[config.mk]
export PLATFORM = ihp-sg13g2
export DESIGN_NAME = reset_release_sequencer
export DESIGN_NICKNAME = d
export VERILOG_FILES = /design/src/rtl/reset_release_sequencer_pkg.sv /design/src/rtl/reset_release_sequencer_sync_2ff.sv /design/src/rtl/reset_release_sequencer.sv
export SDC_FILE = /design/constraint.sdc
export NUM_CORES = 1
export LEC_CHECK = 0
export BUFFER_PORTS_ARGS = -buffer_cell sg13g2_buf_2
export CAP_MARGIN = 20
export CORE_ASPECT_RATIO = 1.25
export CORE_MARGIN = 25
export CORE_UTILIZATION = 59
export CTS_CLUSTER_DIAMETER = 80
export CTS_CLUSTER_SIZE = 7
export DETAILED_ROUTE_END_ITERATION = 8
export GPL_ROUTABILITY_DRIVEN = 0
export PLACE_DENSITY = 0.81
export SLEW_MARGIN = 40
export SYNTH_ARGS = -nofsm -noshare
export SYNTH_HDL_FRONTEND = slang
export SYNTH_SLANG_ARGS = --single-unit
export TNS_END_PERCENT = 10
[constraint.sdc]
create_clock -name i_clk -period 1.6 [get_ports i_clk]
set_input_delay 0.16 -clock i_clk [delete_from_list [all_inputs] [get_ports i_clk]]
set_output_delay 0.16 -clock i_clk [all_outputs]
set_load 0.03 [all_outputs]
[src/rtl/reset_release_sequencer_pkg.sv]
// reset_release_sequencer_pkg: shared state encoding and limits for the reset sequencer
package reset_release_sequencer_pkg;
  typedef enum logic [1:0] {HOLD = 2'd0, WAIT_LOCK = 2'd1, RELEASE = 2'd2, RUN = 2'd3} state_t;
  localparam logic [7:0] LOCKLOSS_MAX = 8'd255;
  function automatic int max2(input int a, input int b);
    return a > b ? a : b;
  endfunction
endpackage

[src/rtl/reset_release_sequencer_sync_2ff.sv]
// reset_release_sequencer_sync_2ff: two-flop synchroniser for a single asynchronous bit
module reset_release_sequencer_sync_2ff (
  input  logic i_clk,
  input  logic i_rst,
  input  logic i_d,
  output logic o_q
);
  logic [1:0] r_sync;
  always_ff @(posedge i_clk)
    if (i_rst) r_sync <= '0;
    else r_sync <= {r_sync[0], i_d};
  assign o_q = r_sync[1];
endmodule

[src/rtl/reset_release_sequencer.sv]
// reset_release_sequencer: lock-aware staged reset release with heartbeat taps
module reset_release_sequencer
  import reset_release_sequencer_pkg::*;
#(
  parameter int HOLD_CYCLES = 63,
  parameter int LOCK_FILTER = 16,
  parameter int NUM_STAGES  = 3,
  parameter int STAGE_GAP   = 8,
  parameter int HB_WIDTH    = 32,
  parameter int LED_WIDTH   = 4,
  parameter int LED_LSB     = 21,
  parameter int HB_GATED    = 0
) (
  input  logic                  i_clk,
  input  logic                  i_rst,
  input  logic                  i_pll_locked,
  input  logic                  i_force_reset,
  output logic [NUM_STAGES-1:0] o_stage_reset,
  output logic                  o_all_running,
  output logic [LED_WIDTH-1:0]  o_led,
  output logic                  o_alive,
  output logic [7:0]            o_lock_loss_count
);
  localparam int CW = $clog2(max2(HOLD_CYCLES, STAGE_GAP) + 1);
  localparam int FW = $clog2(LOCK_FILTER + 1);
  localparam logic [CW-1:0] HOLD_LAST = CW'(HOLD_CYCLES - 1);
  localparam logic [CW-1:0] GAP_LAST = CW'(STAGE_GAP - 1);
  localparam logic [FW-1:0] FILT_LAST = FW'(LOCK_FILTER - 1);
  state_t r_state, w_state;
  logic [CW-1:0] r_cnt, w_cnt;
  logic [FW-1:0] r_filt, w_filt;
  logic [NUM_STAGES-1:0] r_stage, w_stage;
  logic [HB_WIDTH-1:0] r_hb;
  logic [7:0] r_llc;
  logic r_run, w_lock_s, w_abort, w_lock_loss;
  reset_release_sequencer_sync_2ff u_sync (
    .i_clk(i_clk), .i_rst(i_rst), .i_d(i_pll_locked), .o_q(w_lock_s)
  );
  assign w_lock_loss = !w_lock_s && (r_state == RELEASE || r_state == RUN);
  assign w_abort = r_state != HOLD && (i_force_reset || w_lock_loss);
  always_comb begin
    w_state = r_state;
    w_cnt = r_cnt;
    w_filt = r_filt;
    w_stage = r_stage;
    if (w_abort) begin
      w_state = HOLD;
      w_cnt = '0;
      w_filt = '0;
      w_stage = '1;
    end else begin
      case (r_state)
        HOLD: begin
          w_cnt = (i_force_reset || r_cnt == HOLD_LAST) ? '0 : r_cnt + 1'b1;
          w_state = (!i_force_reset && r_cnt == HOLD_LAST) ? WAIT_LOCK : HOLD;
        end
        WAIT_LOCK: begin
          w_filt = (w_lock_s && r_filt != FILT_LAST) ? r_filt + 1'b1 : '0;
          if (w_lock_s && r_filt == FILT_LAST) begin
            w_cnt = '0;
            w_stage = r_stage << 1;
            w_state = NUM_STAGES == 1 ? RUN : RELEASE;
          end
        end
        RELEASE: begin
          w_cnt = r_cnt == GAP_LAST ? '0 : r_cnt + 1'b1;
          if (r_cnt == GAP_LAST) begin
            w_stage = r_stage << 1;
            w_state = w_stage == '0 ? RUN : RELEASE;
          end
        end
        RUN: w_state = RUN;
      endcase
    end
  end
  always_ff @(posedge i_clk)
    if (i_rst) begin
      r_state <= HOLD;
      r_cnt <= '0;
      r_filt <= '0;
      r_stage <= '1;
      r_run <= 1'b0;
    end else begin
      r_state <= w_state;
      r_cnt <= w_cnt;
      r_filt <= w_filt;
      r_stage <= w_stage;
      r_run <= w_state == RUN;
    end
  always_ff @(posedge i_clk)
    if (i_rst) r_llc <= '0;
    else if (w_lock_loss && r_llc != LOCKLOSS_MAX) r_llc <= r_llc + 8'd1;
  always_ff @(posedge i_clk)
    if (i_rst) r_hb <= '0;
    else r_hb <= (HB_GATED != 0 && !r_run) ? '0 : r_hb + HB_WIDTH'(1);
  assign o_stage_reset = r_stage;
  assign o_all_running = r_run;
  assign o_led = r_hb[LED_LSB+LED_WIDTH-1:LED_LSB];
  assign o_alive = r_hb[LED_LSB-1];
  assign o_lock_loss_count = r_llc;
endmodule

# Yosys cells after proc, flatten, opt, wreduce, memory -nomap -nowiden
# Cells that the tools add are included.
# totals
inputBits,4
register_bits,59
elab_cells,56
# classes
eq_ne,11
n_reduce_logical,19
add_sub_neg,4
n_mux,14
# op_table
operator,n
$add A32 B1 Y32 const B,1
$mux W6,3
$pmux W6 S3,1
$add A8 B1 Y8 const B,1
$ne A8 B8 Y1 const B,1
$pmux W2 S4,1
$add A6 B1 Y6 const B,1
$eq A2 B2 Y1 const B,3
$eq A6 B3 Y1 const B,1
$eq A6 B6 Y1 const B,1
$logic_and A1 B1 Y1,6
$mux W2,3
$mux W3,2
$pmux W3 S2,1
$add A5 B1 Y5 const B,1
$eq A5 B4 Y1 const B,1
$mux W5,1
$ne A5 B4 Y1 const B,1
$reduce_bool A2 Y1,2
$logic_not A3 Y1,1
$logic_or A1 B1 Y1,3
$reduce_and A3 Y1,1
$reduce_bool A3 Y1,1
$eq A2 B1 Y1 const B,1
7 further kinds,9

# Depth between registers and ports, before layout
# Gate-level depths: netlist (run 1).
# logic_depth
depth_word,7
mapped_depth,7
mapped_depth_nobuf,5

# Cells and area by module
# A second synthesis (run 1) with hierarchy kept.
# hier_totals
hier_cells,287
hier_area_um2,4833.4
# by_module_without_submodules
module,cells_per_inst,instances,seq_area_each_um2,area_per_inst_um2
reset_release_sequencer,282,1,2449.4,4710.1
reset_release_sequencer_sync_2ff,5,1,98.0,123.4

# Least setup slack after synthesis (run 1)
# No wires, ideal clock.
# synth_path
kind,reg-to-reg
startpoint,register r_hb[1]
endpoint,register r_hb[13]
path_stages_with_launch,7
period_less_slack_ns,1.264
t_required_ns,1.474
slack_ns,0.336
n_path_buf,1
setup_ns,0.126
t_arrival_ns,1.138
cell_sequence,dfrbpq_1 nand4_1 buf_4 nor4_2 nand4_1 or3_1 a21oi_1
# synth_via
elab_chain_cells,1
# synth_lines
item,line,source
start: declaration,reset_release_sequencer.sv:33,logic [HB_WIDTH-1:0] r_hb;
start signal: assignment,reset_release_sequencer.sv:95,else r_hb <= (HB_GATED != 0 && !r_run) ? '0 : r_hb + HB_WIDTH'(1);
$add A32 B1 Y32,reset_release_sequencer.sv:95,
# No other way between the ends.
# A chain may end at the register's enable or synchronous reset.

# Final worst setup path (run 1)
# layout_path
startpoint,register r_hb[0]
endpoint,register r_hb[16]
# The elaborated chain is that of the path after synthesis.

==> parameters.txt, run 1 <==
Parameter                              Value

Run status
  Run status ... complete, no violations

Setup path
  Endpoint of the most critical register-to-register path ... r_hb[16]$_SDFF_PP0_
  CP arrival ... 1420 ps
  Number of cell instances on the worst register-to-register path ... 6
  Launching instance or port of the critical path ... r_hb[0]$_SDFF_PP0_
  Kind of critical path ... register to register
  Kind of start point of the critical path ... register
  Data required time of the critical path ... 1720 ps
  Maximum fanout count along the critical path ... 6
  Critical Path Max Stage Delay ... between 200 and 250 ps
  FF-to-FF setup slack ... a little under 300 ps
  Worst Setup EP ... r_hb[16]$_SDFF_PP0_
  Cell Chain, Critical Path ... nand4_1, nor4_2, buf_1, nand4_1, xnor2_1, and2_1
  Cell at the slowest stage of the critical path ... sg13g2_nor4_2
  Startpoint of the most critical register-to-register path ... r_hb[0]$_SDFF_PP0_
  Endpoint class of the critical path ... register
  Crit path top cell by count ... sg13g2_nand4_1

Pwr
  Cell leakage power ... 0.168 uW
  Worst voltage drop across the vdd grid ... between 2000 and 3000 uV
  Power density over the cells ... 420 nW/um^2

Die
  Initial standard-cell utilization of the core ... 0.608
  Count of standard-cell rows ... 26
  Die boundary height ... 151 microns
  Core region area ... 7880 sq um
  Top-level I/O count ... 21
  Die width ... 131 microns
  Die area ... slightly below 20000 sq um
  Tap cells ... 0

STA
  Final critical delay including setup and external delays ... 1300 ps
  Final period util ... 0.815
  Slew @ Worst Pin ... 255 ps
  Total count of max-transition violations in the final report ... 0
  Final setup violating endpoints ... 0
  Number of max-fanout violations in the final report ... 0
  Normalized max-slew margin ... 0.898
  Summed negative setup slack over all endpoints ... 0 ps
  Min Hold Slack ... 79.6 ps
  Worst Clk Skew ... around 6.8 ps
  RSZ-0062 raised after global routing ... no
  Total count of hold-check failures in the final report ... 0
  Maximum clock rate ... between 700 and 800 MHz

Yosys
  Avg Synthesized Cell Area ... 16.8 sq um
  Count of distinct cell types in the synthesized netlist ... 30
  Number of instances in the synthesized netlist ... 286
  Post-synth design cell area ... 4790 sq um
  Seq cells post-synth ... 52
  Total of warnings raised by yosys ... 1
  Sequential element share of the synthesized area ... 0.531

Clock network
  Number of buffers created by CTS ... 9
  Count of buffers added by post-CTS timing repair for setup ... 0
  Worst-path clk slew ... 50 ps
  TritonCTS clock tree ... done
  Clock tree buffer depth ... 2
  Depth of the CTS H-tree ... 3
  Clk sink count ... 52
  # hold bufs at CTS ... 0
  Clock latency on the worst-skew pair ... 230 ps
  Root Driver ... sg13g2_buf_4
  Post-CTS Resized ... 0

Finish
  Fraction of the core area covered by cells at the end of the flow ... 0.695
  Most used cells in the layout excluding fill and tap cells ... sg13g2_dfrbpq_1, sg13g2_tiehi, sg13g2_nor2_1
  Share of post-route cells with drive strength above 1 ... 0.0842
  Final-stage net count ... 370
  Layout overhead on the synthesized area ... 14.2%
  Inserted Diodes ... 0

Detailed routing
  Detail Route Metal3 WL ... about 2.6 mm
  Number of DRC violations after detailed-routing iteration 0 ... 136
  Post-detailed-route wirelength per cell ... 20.1 microns
  Metal2 wire length ... around 4.5 mm
  Number of DRC violations after detailed routing ... 0
  Count of nets left with antenna violations after detail routing ... 0
  Via count of the routed design ... 2062
  Wire length on Metal4 ... roughly 230 microns
  Final Routed Wirelength ... 7.39 mm
  Count of TritonRoute iterations in the first routing pass ... 4
  Detailed-route vias per instance ... between 5 and 6

Flow run
  Max_cap viols ... 0

Global routing
  Antenna violations before repair ... 0
  Total track usage ... 0.0543
  Via count of the first global-routing pass ... 2034
  Global route overflow ... 0
  Maximum number of pins on one net before global-route repair ... 9
  Wire length of the first global-routing pass ... about 12 mm

Place
  DP Wirelength ... 5.81 mm
  I/O Buffers ... 20

Min path
  Worst min-delay path category ... input port to register
## logic make-up (layout without fill, tap and decap cells)
kind of cell,Yosys count,in the layout,synth area share
buffers and inverters,28,59,0.0386
multiplexers,2,2,0.00757
AO/OA/AOI/OAI,39,39,0.0833
XOR/XNOR,23,23,0.0696
flip-flops,52,52,0.531
AND/OR/NAND/NOR,141,141,0.268
other,1,52,0.00151
## where the power goes
part / switching [uW] / internal (uW)
Clock: 273 / 215
Sequential: 7.35 / 1750
Combinational: 36.9 / 14.3
Total: 317 / 1980
## flip-flops by register name, indices dropped and copies added (netlist names)
register           count
o_stage_reset          3
o_lock_loss_count      8
u_sync.r_sync          2
r_filt                 5
r_hb                  25
o_all_running          1
r_cnt                  6
r_state                2
## stage by stage
stage	total power [uW]	instances	worst slack, ps	area (sq um)
2_1_floorplan	1820	337	336	5160
3_3_place_gp	1830	355	363	5320
3_5_place_dp	1830	355	329	5320
4_1_cts	2310	368	302	5480
5_1_grt	2370	368	201	5480
6_report	2300	368	297	5480
## worst max-delay path: cells and delay by family, from the launching register on
| kind | cells | cell delay, ps |
|---|---|---|
| flip-flops | 1 | 230 |
| AND/OR/NAND/NOR | 4 | 680 |
| buffers and inverters | 1 | 190 |
| XOR/XNOR | 1 | 90 |
## synthesized netlist by cell type (all sizes together)
library cell,count,area [sq um]
mux2,2,36.3
nand3,13,118
nand3b,2,25.4
nor4,4,54.4
nand4,16,174
inv,14,76.2
a22oi,2,21.7
and2,7,63.5
nor2,35,254
and3,4,50.8
nand2b,6,54.4
or4,1,14.5
or2,3,27.2
o21ai,8,72.6
a21o,7,88.9
nor2b,11,99.8
nor3,14,127
and4,3,43.5
nand2,19,138
tiehi,1,7.26
dfrbpq,52,2550
or3,3,39.9
xor2,12,174
buf,14,109
a221oi,3,43.5
a21oi,19,172
xnor2,11,160
## layer usage
metal,track usage,vias up,share of wire
Metal5,0,-,0
Metal3,0.0659,38,0.35
Metal2,0.166,901,0.62
Metal4,0,0,0.031
Metal1,-,1123,-
## how the worst min path moves through the flow
| stage | from | end | slack [ps] | depth (start not counted) |
|---|---|---|---|---|
| after CTS | i_pll_locked | u_sync.r_sync[0]$_SDFF_PP0_ | 70 | 2 |
| after floorplan | i_force_reset | r_state[1]$_SDFF_PP0_ | 230 | 1 |
| after global placement | u_sync.r_sync[0]$_SDFF_PP0_ | u_sync.r_sync[1]$_SDFF_PP0_ | 260 | 1 |
| final | i_pll_locked | u_sync.r_sync[0]$_SDFF_PP0_ | 80 | 2 |
| after detailed placement | u_sync.r_sync[0]$_SDFF_PP0_ | u_sync.r_sync[1]$_SDFF_PP0_ | 260 | 1 |
| after global routing | i_pll_locked | u_sync.r_sync[0]$_SDFF_PP0_ | 60 | 2 |
## cell type report
class                      count  area, sq um
tie                           52          377
clock inverter                 4         21.8
timing repair buffer          32          269
clock buffer                   9          131
multi-input combinational    205         2050
sequential                    52         2550
fill                         394         2400
inverter                      14         76.2
Power figures use the tool's default switching activity.
==> inputs of run 2 (changes only) <==
--- a/config.mk
+++ b/config.mk
@@ -9,12 +9,12 @@
 export CAP_MARGIN = 20
 export CORE_ASPECT_RATIO = 1.25
 export CORE_MARGIN = 25
-export CORE_UTILIZATION = 59
+export CORE_UTILIZATION = 53
 export CTS_CLUSTER_DIAMETER = 80
 export CTS_CLUSTER_SIZE = 7
 export DETAILED_ROUTE_END_ITERATION = 8
 export GPL_ROUTABILITY_DRIVEN = 0
-export PLACE_DENSITY = 0.81
+export PLACE_DENSITY = 0.77
 export SLEW_MARGIN = 40
 export SYNTH_ARGS = -nofsm -noshare
 export SYNTH_HDL_FRONTEND = slang
==> constraint.sdc (replaced) <==
create_clock -name i_clk -period 1.1 [get_ports i_clk]
set_input_delay 0.11 -clock i_clk [delete_from_list [all_inputs] [get_ports i_clk]]
set_output_delay 0.11 -clock i_clk [all_outputs]
set_load 0.03 [all_outputs]
==> run 2 against run 1 <==
  * The flow now finishes with violations (setup timing)
  * Clock power up 44%
  * Routed wire length fell by 0.89%
  * Count of clock-buffer cells in the layout did not move
  * Power is 45% higher
  * Critical path depth up 1
  * Fmax grew 11%
  * Worst setup slack lost 370 ps
  * First-iteration DRC count grew 11%
  * Utilization down 2.1 points
==> parameters.txt, run 2 (synthesis gave the netlist of run 1 again) <==
Parameter                              Value

STA
  Total count of hold-check failures in the final report ... 0 (unchanged)
  Final period util ... 1.07 (was 0.815)
  Final setup violating endpoints ... 12 (was 0)
  Total count of max-transition violations in the final report ... 0 (unchanged)
  Normalized max-slew margin ... 0.900 (was 0.898)
  Final critical-path setup slack ... -77.9 ps (was 297 ps)
  RSZ-0062 raised after global routing ... yes (was no)
  Final critical delay including setup and external delays ... 1180 ps (was 1300 ps)
  Min Hold Slack ... 35.7 ps (was 79.6 ps)
  Number of max-fanout violations in the final report ... 0 (unchanged)
  Maximum clock rate ... 849 MHz (was 767 MHz)
  Slew @ Worst Pin ... 250 ps (was 255 ps)
  Worst Clk Skew ... 4.06 ps (was 6.82 ps)

Clock network
  TritonCTS clock tree ... done (unchanged)
  Number of buffers created by CTS ... 9 (unchanged)
  Clock tree buffer depth ... 2 (unchanged)
  Depth of the CTS H-tree ... 3 (unchanged)
  Clk sink count ... 52 (unchanged)
  Root Driver ... sg13g2_buf_4 (unchanged)
  Clock latency on the worst-skew pair ... 230 ps (about the same)
  Worst-path clk slew ... 50 ps (about the same)

Finish
  Inserted Diodes ... 0 (unchanged)
  Area of combinational cells with multiple inputs ... 2100 sq um (was 2050 sq um)
  Final-stage net count ... 408 (was 370)
  Number of flip-flops under the largest register name ... 25 (unchanged)
  Share of post-route cells with drive strength above 1 ... 0.113 (was 0.0842)
  Fillcell total ... 448 (was 394)
  Post-Layout Cell Count ... 406 (was 368)
  Most common cell after layout, fill and taps aside ... sg13g2_tiehi
  Largest Register ... r_hb (unchanged)
  Combined flip-flop and latch cell area ... 2550 sq um (about the same)
  Most used cells in the layout excluding fill and tap cells ... sg13g2_tiehi, sg13g2_dfrbpq_1, sg13g2_buf_1 (was sg13g2_dfrbpq_1, sg13g2_tiehi, sg13g2_nor2_1)
  Layout overhead on the synthesized area ... 21.3% (was 14.2%)

Flow run
  Max_cap viols ... 0 (unchanged)

Setup path
  Endpoint class of the critical path ... register (unchanged)
  Cell at the slowest stage of the critical path ... sg13g2_dfrbpq_1 (was sg13g2_nor4_2)
  Cell Chain, Critical Path ... nand4_1, buf_2, nor4_2, buf_2, nand4_1, xnor2_1, and2_1 (was nand4_1, nor4_2, buf_1, nand4_1, xnor2_1, and2_1)
  Startpoint of the most critical register-to-register path ... r_hb[3]$_SDFF_PP0_ (was r_hb[0]$_SDFF_PP0_)
  Data required time of the critical path ... 1220 ps (was 1720 ps)
  Kind of start point of the critical path ... register (unchanged)
  Kind of critical path ... register to register (unchanged)
  Critical Path Max Stage Delay ... 190 ps (was 240 ps)
  Launching instance or port of the critical path ... r_hb[3]$_SDFF_PP0_ (was r_hb[0]$_SDFF_PP0_)
  CP arrival ... 1290 ps (was 1420 ps)
  Maximum fanout count along the critical path ... 5 (was 6)
  Kind of cell adding the most delay to the critical path ... simple AND/OR/NAND/NOR gates (unchanged)
  Bufs and invs on worst path ... 2 (was 1)

Global routing
  Global route overflow ... 0 (unchanged)
  Via count of the first global-routing pass ... 2135 (was 2034)
  Total track usage ... 0.0507 (was 0.0543)
  Maximum number of pins on one net before global-route repair ... 9 (unchanged)
  Wire length of the first global-routing pass ... 12.3 mm (was 12.2 mm)
  Antenna violations before repair ... 0 (unchanged)

Die
  Tap cells ... 0 (unchanged)
  Core region area ... 8620 sq um (was 7880 sq um)
  Count of standard-cell rows ... 27 (was 26)
  Die boundary height ... 156 microns (was 151 microns)
  Initial standard-cell utilization of the core ... 0.556 (was 0.608)
  Die width ... 135 microns (was 131 microns)
  Die area ... 21100 sq um (was 19700 sq um)
  Top-level I/O count ... 21 (unchanged)

Run status
  Violations in the final reports ... setup timing
  Run status ... finished with violations (was complete, no violations)

Min path
  Worst hold path startpoint ... i_pll_locked (unchanged)
  Worst min-delay path category ... input port to register (unchanged)

Detailed routing
  Count of nets left with antenna violations after detail routing ... 0 (unchanged)
  Post-detailed-route wirelength per cell ... 18.0 microns (was 20.1 microns)
  Number of DRC violations after detailed routing ... 0 (unchanged)
  Count of TritonRoute iterations in the first routing pass ... 4 (unchanged)
  Via count of the routed design ... 2126 (was 2062)
  Detailed-route vias per instance ... 5.24 (was 5.60)
  Final Routed Wirelength ... 7.32 mm (was 7.39 mm)
  Number of DRC violations after detailed-routing iteration 0 ... 151 (was 136)

Place
  DP Wirelength ... 5.67 mm (was 5.81 mm)
  I/O Buffers ... 20 (unchanged)
  Cell Count Post-Placement ... 391 (was 355)
  Pre-CTS setup slack ... -58.3 ps (was 329 ps)

Pwr
  Power density over the cells ... 575 nW/um^2 (was 420 nW/um^2)
  Worst voltage drop across the vdd grid ... 5520 uV (was 2800 uV)
  Cell leakage power ... 0.195 uW (was 0.168 uW)
## run 2: cell types whose count changed in the layout (fill, tap and decap cells not counted), moves of 3 or more
cell,before,now
sg13g2_buf_2,20,25
sg13g2_dfrbpq_1,52,49
sg13g2_dfrbpq_2,0,3
sg13g2_buf_1,12,45
## run 2: per-stage QoR
step | TNS (ps) | cell area (sq um) | power (uW) | util
global placement | -222 | 5590 | 2670 | 0.648
CTS | -302 | 5750 | 3380 | 0.667
finish | -466 | 5820 | 3340 | 0.674
detailed placement | -259 | 5590 | 2670 | 0.648
global route | -1790 | 5820 | 3460 | 0.674
floorplan | -1090 | 5160 | 2650 | -
## run 2: what timing repair did
| item | CTS | global route |
|---|---|---|
| gates resized for setup | 2 | 10 |
| pin swaps | 4 | 7 |
| setup buffers | 0 | 2 |
| hold buffers | 0 | 0 |
| endpoints found under the setup margin | 15 | 27 |
## run 2: worst paths after layout
kind                            slack, ps                     endpoint  cells after the start
worst max-delay path                  -80          r_hb[19]$_SDFF_PP0_                      7
worst min register to register        270  u_sync.r_sync[1]$_SDFF_PP0_                      1
worst max register to register        -80          r_hb[19]$_SDFF_PP0_                      7
worst min-delay path                   40  u_sync.r_sync[0]$_SDFF_PP0_                      2
## run 2: metal layers
| metal | up-vias | share of wire | track usage | routed length (microns) |
|---|---|---|---|---|
| Metal2 | 902 | 0.63 | 0.145 | 4600 |
| Metal1 | 1204 | - | - | - |
| Metal3 | 20 | 0.36 | 0.0665 | 2620 |
| Metal4 | 0 | 0.014 | 0 | 103 |
| Metal5 | - | 0 | 0 | 0 |
## run 2: where the power goes
group	internal, uW	switching (uW)	total (uW)
Sequential	2550	5.93	2560
Combinational	25.7	58.8	84.5
Clock	312	391	704
## run 2: final cells by class
class                      instances  share of cell area
sequential                        52               0.439
clock buffer                       9              0.0225
timing repair buffer              70              0.0952
clock inverter                     4             0.00374
inverter                          14              0.0131
multi-input combinational        205               0.362
tie                               52              0.0649
==> inputs of run 3 (changes only) <==
--- a/config.mk
+++ b/config.mk
@@ -7,10 +7,9 @@
 export LEC_CHECK = 0
 export BUFFER_PORTS_ARGS = -buffer_cell sg13g2_buf_2
 export CAP_MARGIN = 20
-export CORE_ASPECT_RATIO = 1.25
 export CORE_MARGIN = 25
 export CORE_UTILIZATION = 53
-export CTS_CLUSTER_DIAMETER = 80
+export CTS_CLUSTER_DIAMETER = 50
 export CTS_CLUSTER_SIZE = 7
 export DETAILED_ROUTE_END_ITERATION = 8
 export GPL_ROUTABILITY_DRIVEN = 0
==> run 3 against run 2 <==
  * The flow still finishes with violations (setup timing)
  * Routed wire length rose by 3.5%
  * Non-clock buffer count fell by 6
  * Sequential power about the same
  * Critical endpoint is now r_hb[16]$_SDFF_PP0_
==> parameters.txt, run 3 (synthesis gave the netlist of run 1 again) <==
Parameter                              Value

Run status
  Run status ... finished with violations (unchanged)
  Violations in the final reports ... setup timing (unchanged)

STA
  Worst Clk Skew ... 8.98 ps (was 4.06 ps)
  Maximum clock rate ... 853 MHz (was 849 MHz)
  Final setup violating endpoints ... 10 (was 12)
  Min Hold Slack ... 31.4 ps (was 35.7 ps)
  Total count of hold-check failures in the final report ... 0 (unchanged)
  Total count of max-transition violations in the final report ... 0 (unchanged)
  Normalized max-slew margin ... 0.908 (was 0.900)
  Number of max-fanout violations in the final report ... 0 (unchanged)
  Slew @ Worst Pin ... 230 ps (was 250 ps)
  Summed negative setup slack over all endpoints ... -387 ps (was -466 ps)
  Final period util ... 1.07 (about the same)
  RSZ-0062 raised after global routing ... yes (unchanged)
  Final critical-path setup slack ... -73.0 ps (was -77.9 ps)
  Final critical delay including setup and external delays ... 1170 ps (was 1180 ps)

Finish
  Fin area ... 5770 sq um (was 5820 sq um)
  Final-stage net count ... 402 (was 408)
  Number of flip-flops under the largest register name ... 25 (unchanged)
  Most used cells in the layout excluding fill and tap cells ... sg13g2_tiehi, sg13g2_dfrbpq_1, sg13g2_buf_1 (unchanged)
  Share of post-route cells with drive strength above 1 ... 0.113 (about the same)
  Inserted Diodes ... 0 (unchanged)
  Most common cell after layout, fill and taps aside ... sg13g2_tiehi (unchanged)
  Layout overhead on the synthesized area ... 20.3% (was 21.3%)
  Largest Register ... r_hb (unchanged)

Clock network
  TritonCTS clock tree ... done (unchanged)
  Worst-path clk slew ... 60 ps (was 50 ps)
  Number of buffers created by CTS ... 9 (unchanged)
  # hold bufs at CTS ... 0 (unchanged)
  Clock tree buffer depth ... 2 (unchanged)
  Root Driver ... sg13g2_buf_4 (unchanged)
  Depth of the CTS H-tree ... 3 (unchanged)
  Clk sink count ... 52 (unchanged)
  Clock latency on the worst-skew pair ... 230 ps (about the same)

Setup path
  CP arrival ... 1290 ps (about the same)
  Data required time of the critical path ... 1220 ps (about the same)
  Maximum fanout count along the critical path ... 5 (unchanged)
  Endpoint of the most critical register-to-register path ... r_hb[16]$_SDFF_PP0_ (was r_hb[19]$_SDFF_PP0_)
  Kind of cell adding the most delay to the critical path ... simple AND/OR/NAND/NOR gates (unchanged)
  Endpoint class of the critical path ... register (unchanged)
  Kind of critical path ... register to register (unchanged)
  Bufs and invs on worst path ... 2 (unchanged)
  FF-to-FF setup slack ... -70 ps (was -80 ps)
  Kind of start point of the critical path ... register (unchanged)
  Critical Path Max Stage Delay ... 190 ps (about the same)
  Cell Chain, Critical Path ... nand4_1, buf_2, nor4_2, buf_2, nand4_1, xnor2_1, and2_1 (unchanged)
  Number of cell instances on the worst register-to-register path ... 7 (unchanged)
  Cell at the slowest stage of the critical path ... sg13g2_dfrbpq_1 (unchanged)
  Startpoint of the most critical register-to-register path ... r_hb[3]$_SDFF_PP0_ (unchanged)
  Logic depth of the worst setup path including buffers ... 7 (unchanged)

Die
  Top-level I/O count ... 21 (unchanged)
  Tap cells ... 0 (unchanged)
  Count of standard-cell rows ... 24 (was 27)
  Initial standard-cell utilization of the core ... 0.559 (was 0.556)
  Die width ... 145 microns (was 135 microns)
  Die boundary height ... 145 microns (was 156 microns)
  Die area ... 21100 sq um (about the same)
  Core region area ... 8580 sq um (was 8620 sq um)

Detailed routing
  Metal2 wire length ... 4.08 mm (was 4.60 mm)
  Detailed-route vias per instance ... 5.45 (was 5.24)
  Post-detailed-route wirelength per cell ... 19.0 microns (was 18.0 microns)
  Number of DRC violations after detailed-routing iteration 0 ... 211 (was 151)
  Count of TritonRoute iterations in the first routing pass ... 4 (unchanged)
  Final Routed Wirelength ... 7.58 mm (was 7.32 mm)
  Detail Route Metal3 WL ... 3.19 mm (was 2.62 mm)
  Wire length on Metal4 ... 302 microns (was 103 microns)
  Via count of the routed design ... 2179 (was 2126)
  Top Layer Used ... Metal5 (was Metal4)
  Count of nets left with antenna violations after detail routing ... 0 (unchanged)
  Number of DRC violations after detailed routing ... 0 (unchanged)

Place
  Pre-CTS setup slack ... -102 ps (was -58.3 ps)
  Cell area reported after detailed placement ... 5550 sq um (was 5590 sq um)
  DP Wirelength ... 5.76 mm (was 5.67 mm)
  I/O Buffers ... 20 (unchanged)

Min path
  Cells on Worst Hold Path ... 2 (unchanged)
  Worst hold path startpoint ... i_pll_locked (unchanged)
  Worst min-delay path category ... input port to register (unchanged)
  Worst hold path endpoint ... u_sync.r_sync[0]$_SDFF_PP0_ (unchanged)

Global routing
  Global route overflow ... 0 (unchanged)
  Antenna violations before repair ... 0 (unchanged)
  Via count of the first global-routing pass ... 2193 (was 2135)
  Wire length of the first global-routing pass ... 12.8 mm (was 12.3 mm)
  Maximum number of pins on one net before global-route repair ... 9 (unchanged)
  Total track usage ... 0.0512 (was 0.0507)

Pwr
  Cell leakage power ... 0.199 uW (was 0.195 uW)
  Worst voltage drop across the vdd grid ... 5590 uV (was 5520 uV)
  Power density over the cells ... 583 nW/um^2 (was 575 nW/um^2)
  Final Total Pwr ... 3360 uW (was 3340 uW)

Flow run
  Max_cap viols ... 0 (unchanged)
run 3: cell count changes in the layout (fill, tap and decap cells not counted):
cell / previous run / this run
sg13g2_nor4_1: 1 / 2
sg13g2_nor4_2: 3 / 2
sg13g2_buf_1: 45 / 40
sg13g2_nor3_2: 2 / 3
sg13g2_buf_2: 25 / 24
sg13g2_nor3_1: 12 / 11
run 3: metal layers:
| metal | vias up | GRT usage |
|---|---|---|
| Metal1 | 1198 | - |
| Metal2 | 925 | 0.134 |
| Metal3 | 53 | 0.0769 |
| Metal4 | 3 | 0.000426 |
| Metal5 | - | 0 |
run 3: worst max-delay path by stage:
stage,end,from,slack [ps]
final,r_hb[16]$_SDFF_PP0_,r_hb[3]$_SDFF_PP0_,-70
after global placement,r_hb[17]$_SDFF_PP0_,r_hb[3]$_SDFF_PP0_,-20
after floorplan,r_hb[13]$_SDFF_PP0_,r_hb[1]$_SDFF_PP0_,-160
after CTS,r_hb[16]$_SDFF_PP0_,r_hb[2]$_SDFF_PP0_,-120
after detailed placement,r_hb[16]$_SDFF_PP0_,r_hb[3]$_SDFF_PP0_,-100
after global routing,r_hb[16]$_SDFF_PP0_,r_hb[2]$_SDFF_PP0_,-190
run 3: repair_timing:
item / CTS / global route
pin swaps: 11 / 6
setup buffers: 0 / 1
resized for setup: 2 / 9
endpoints found under the setup margin: 16 / 30
run 3: area by class of cell:
type | instances | area (sq um)
Timing Repair Buffer | 64 | 508
Clock inverter | 4 | 21.8
Clock buffer | 9 | 131
Sequential cell | 52 | 2550
Inverter | 14 | 76.2
Fill cell | 432 | 2810
Multi-Input combinational cell | 205 | 2100
Tie cell | 52 | 377
run 3: power breakdown:
part | internal (uW) | switching, uW
clock | 313 | 411
combinational | 25.6 | 61.0
sequential | 2550 | 4.93
total | 2890 | 477
run 3: stage by stage:
step	instances	utilization
2_1_floorplan	337	-
3_3_place_gp	386	0.647
4_1_cts	399	0.667
6_report	400	0.672
5_1_grt	400	0.672
3_5_place_dp	386	0.647
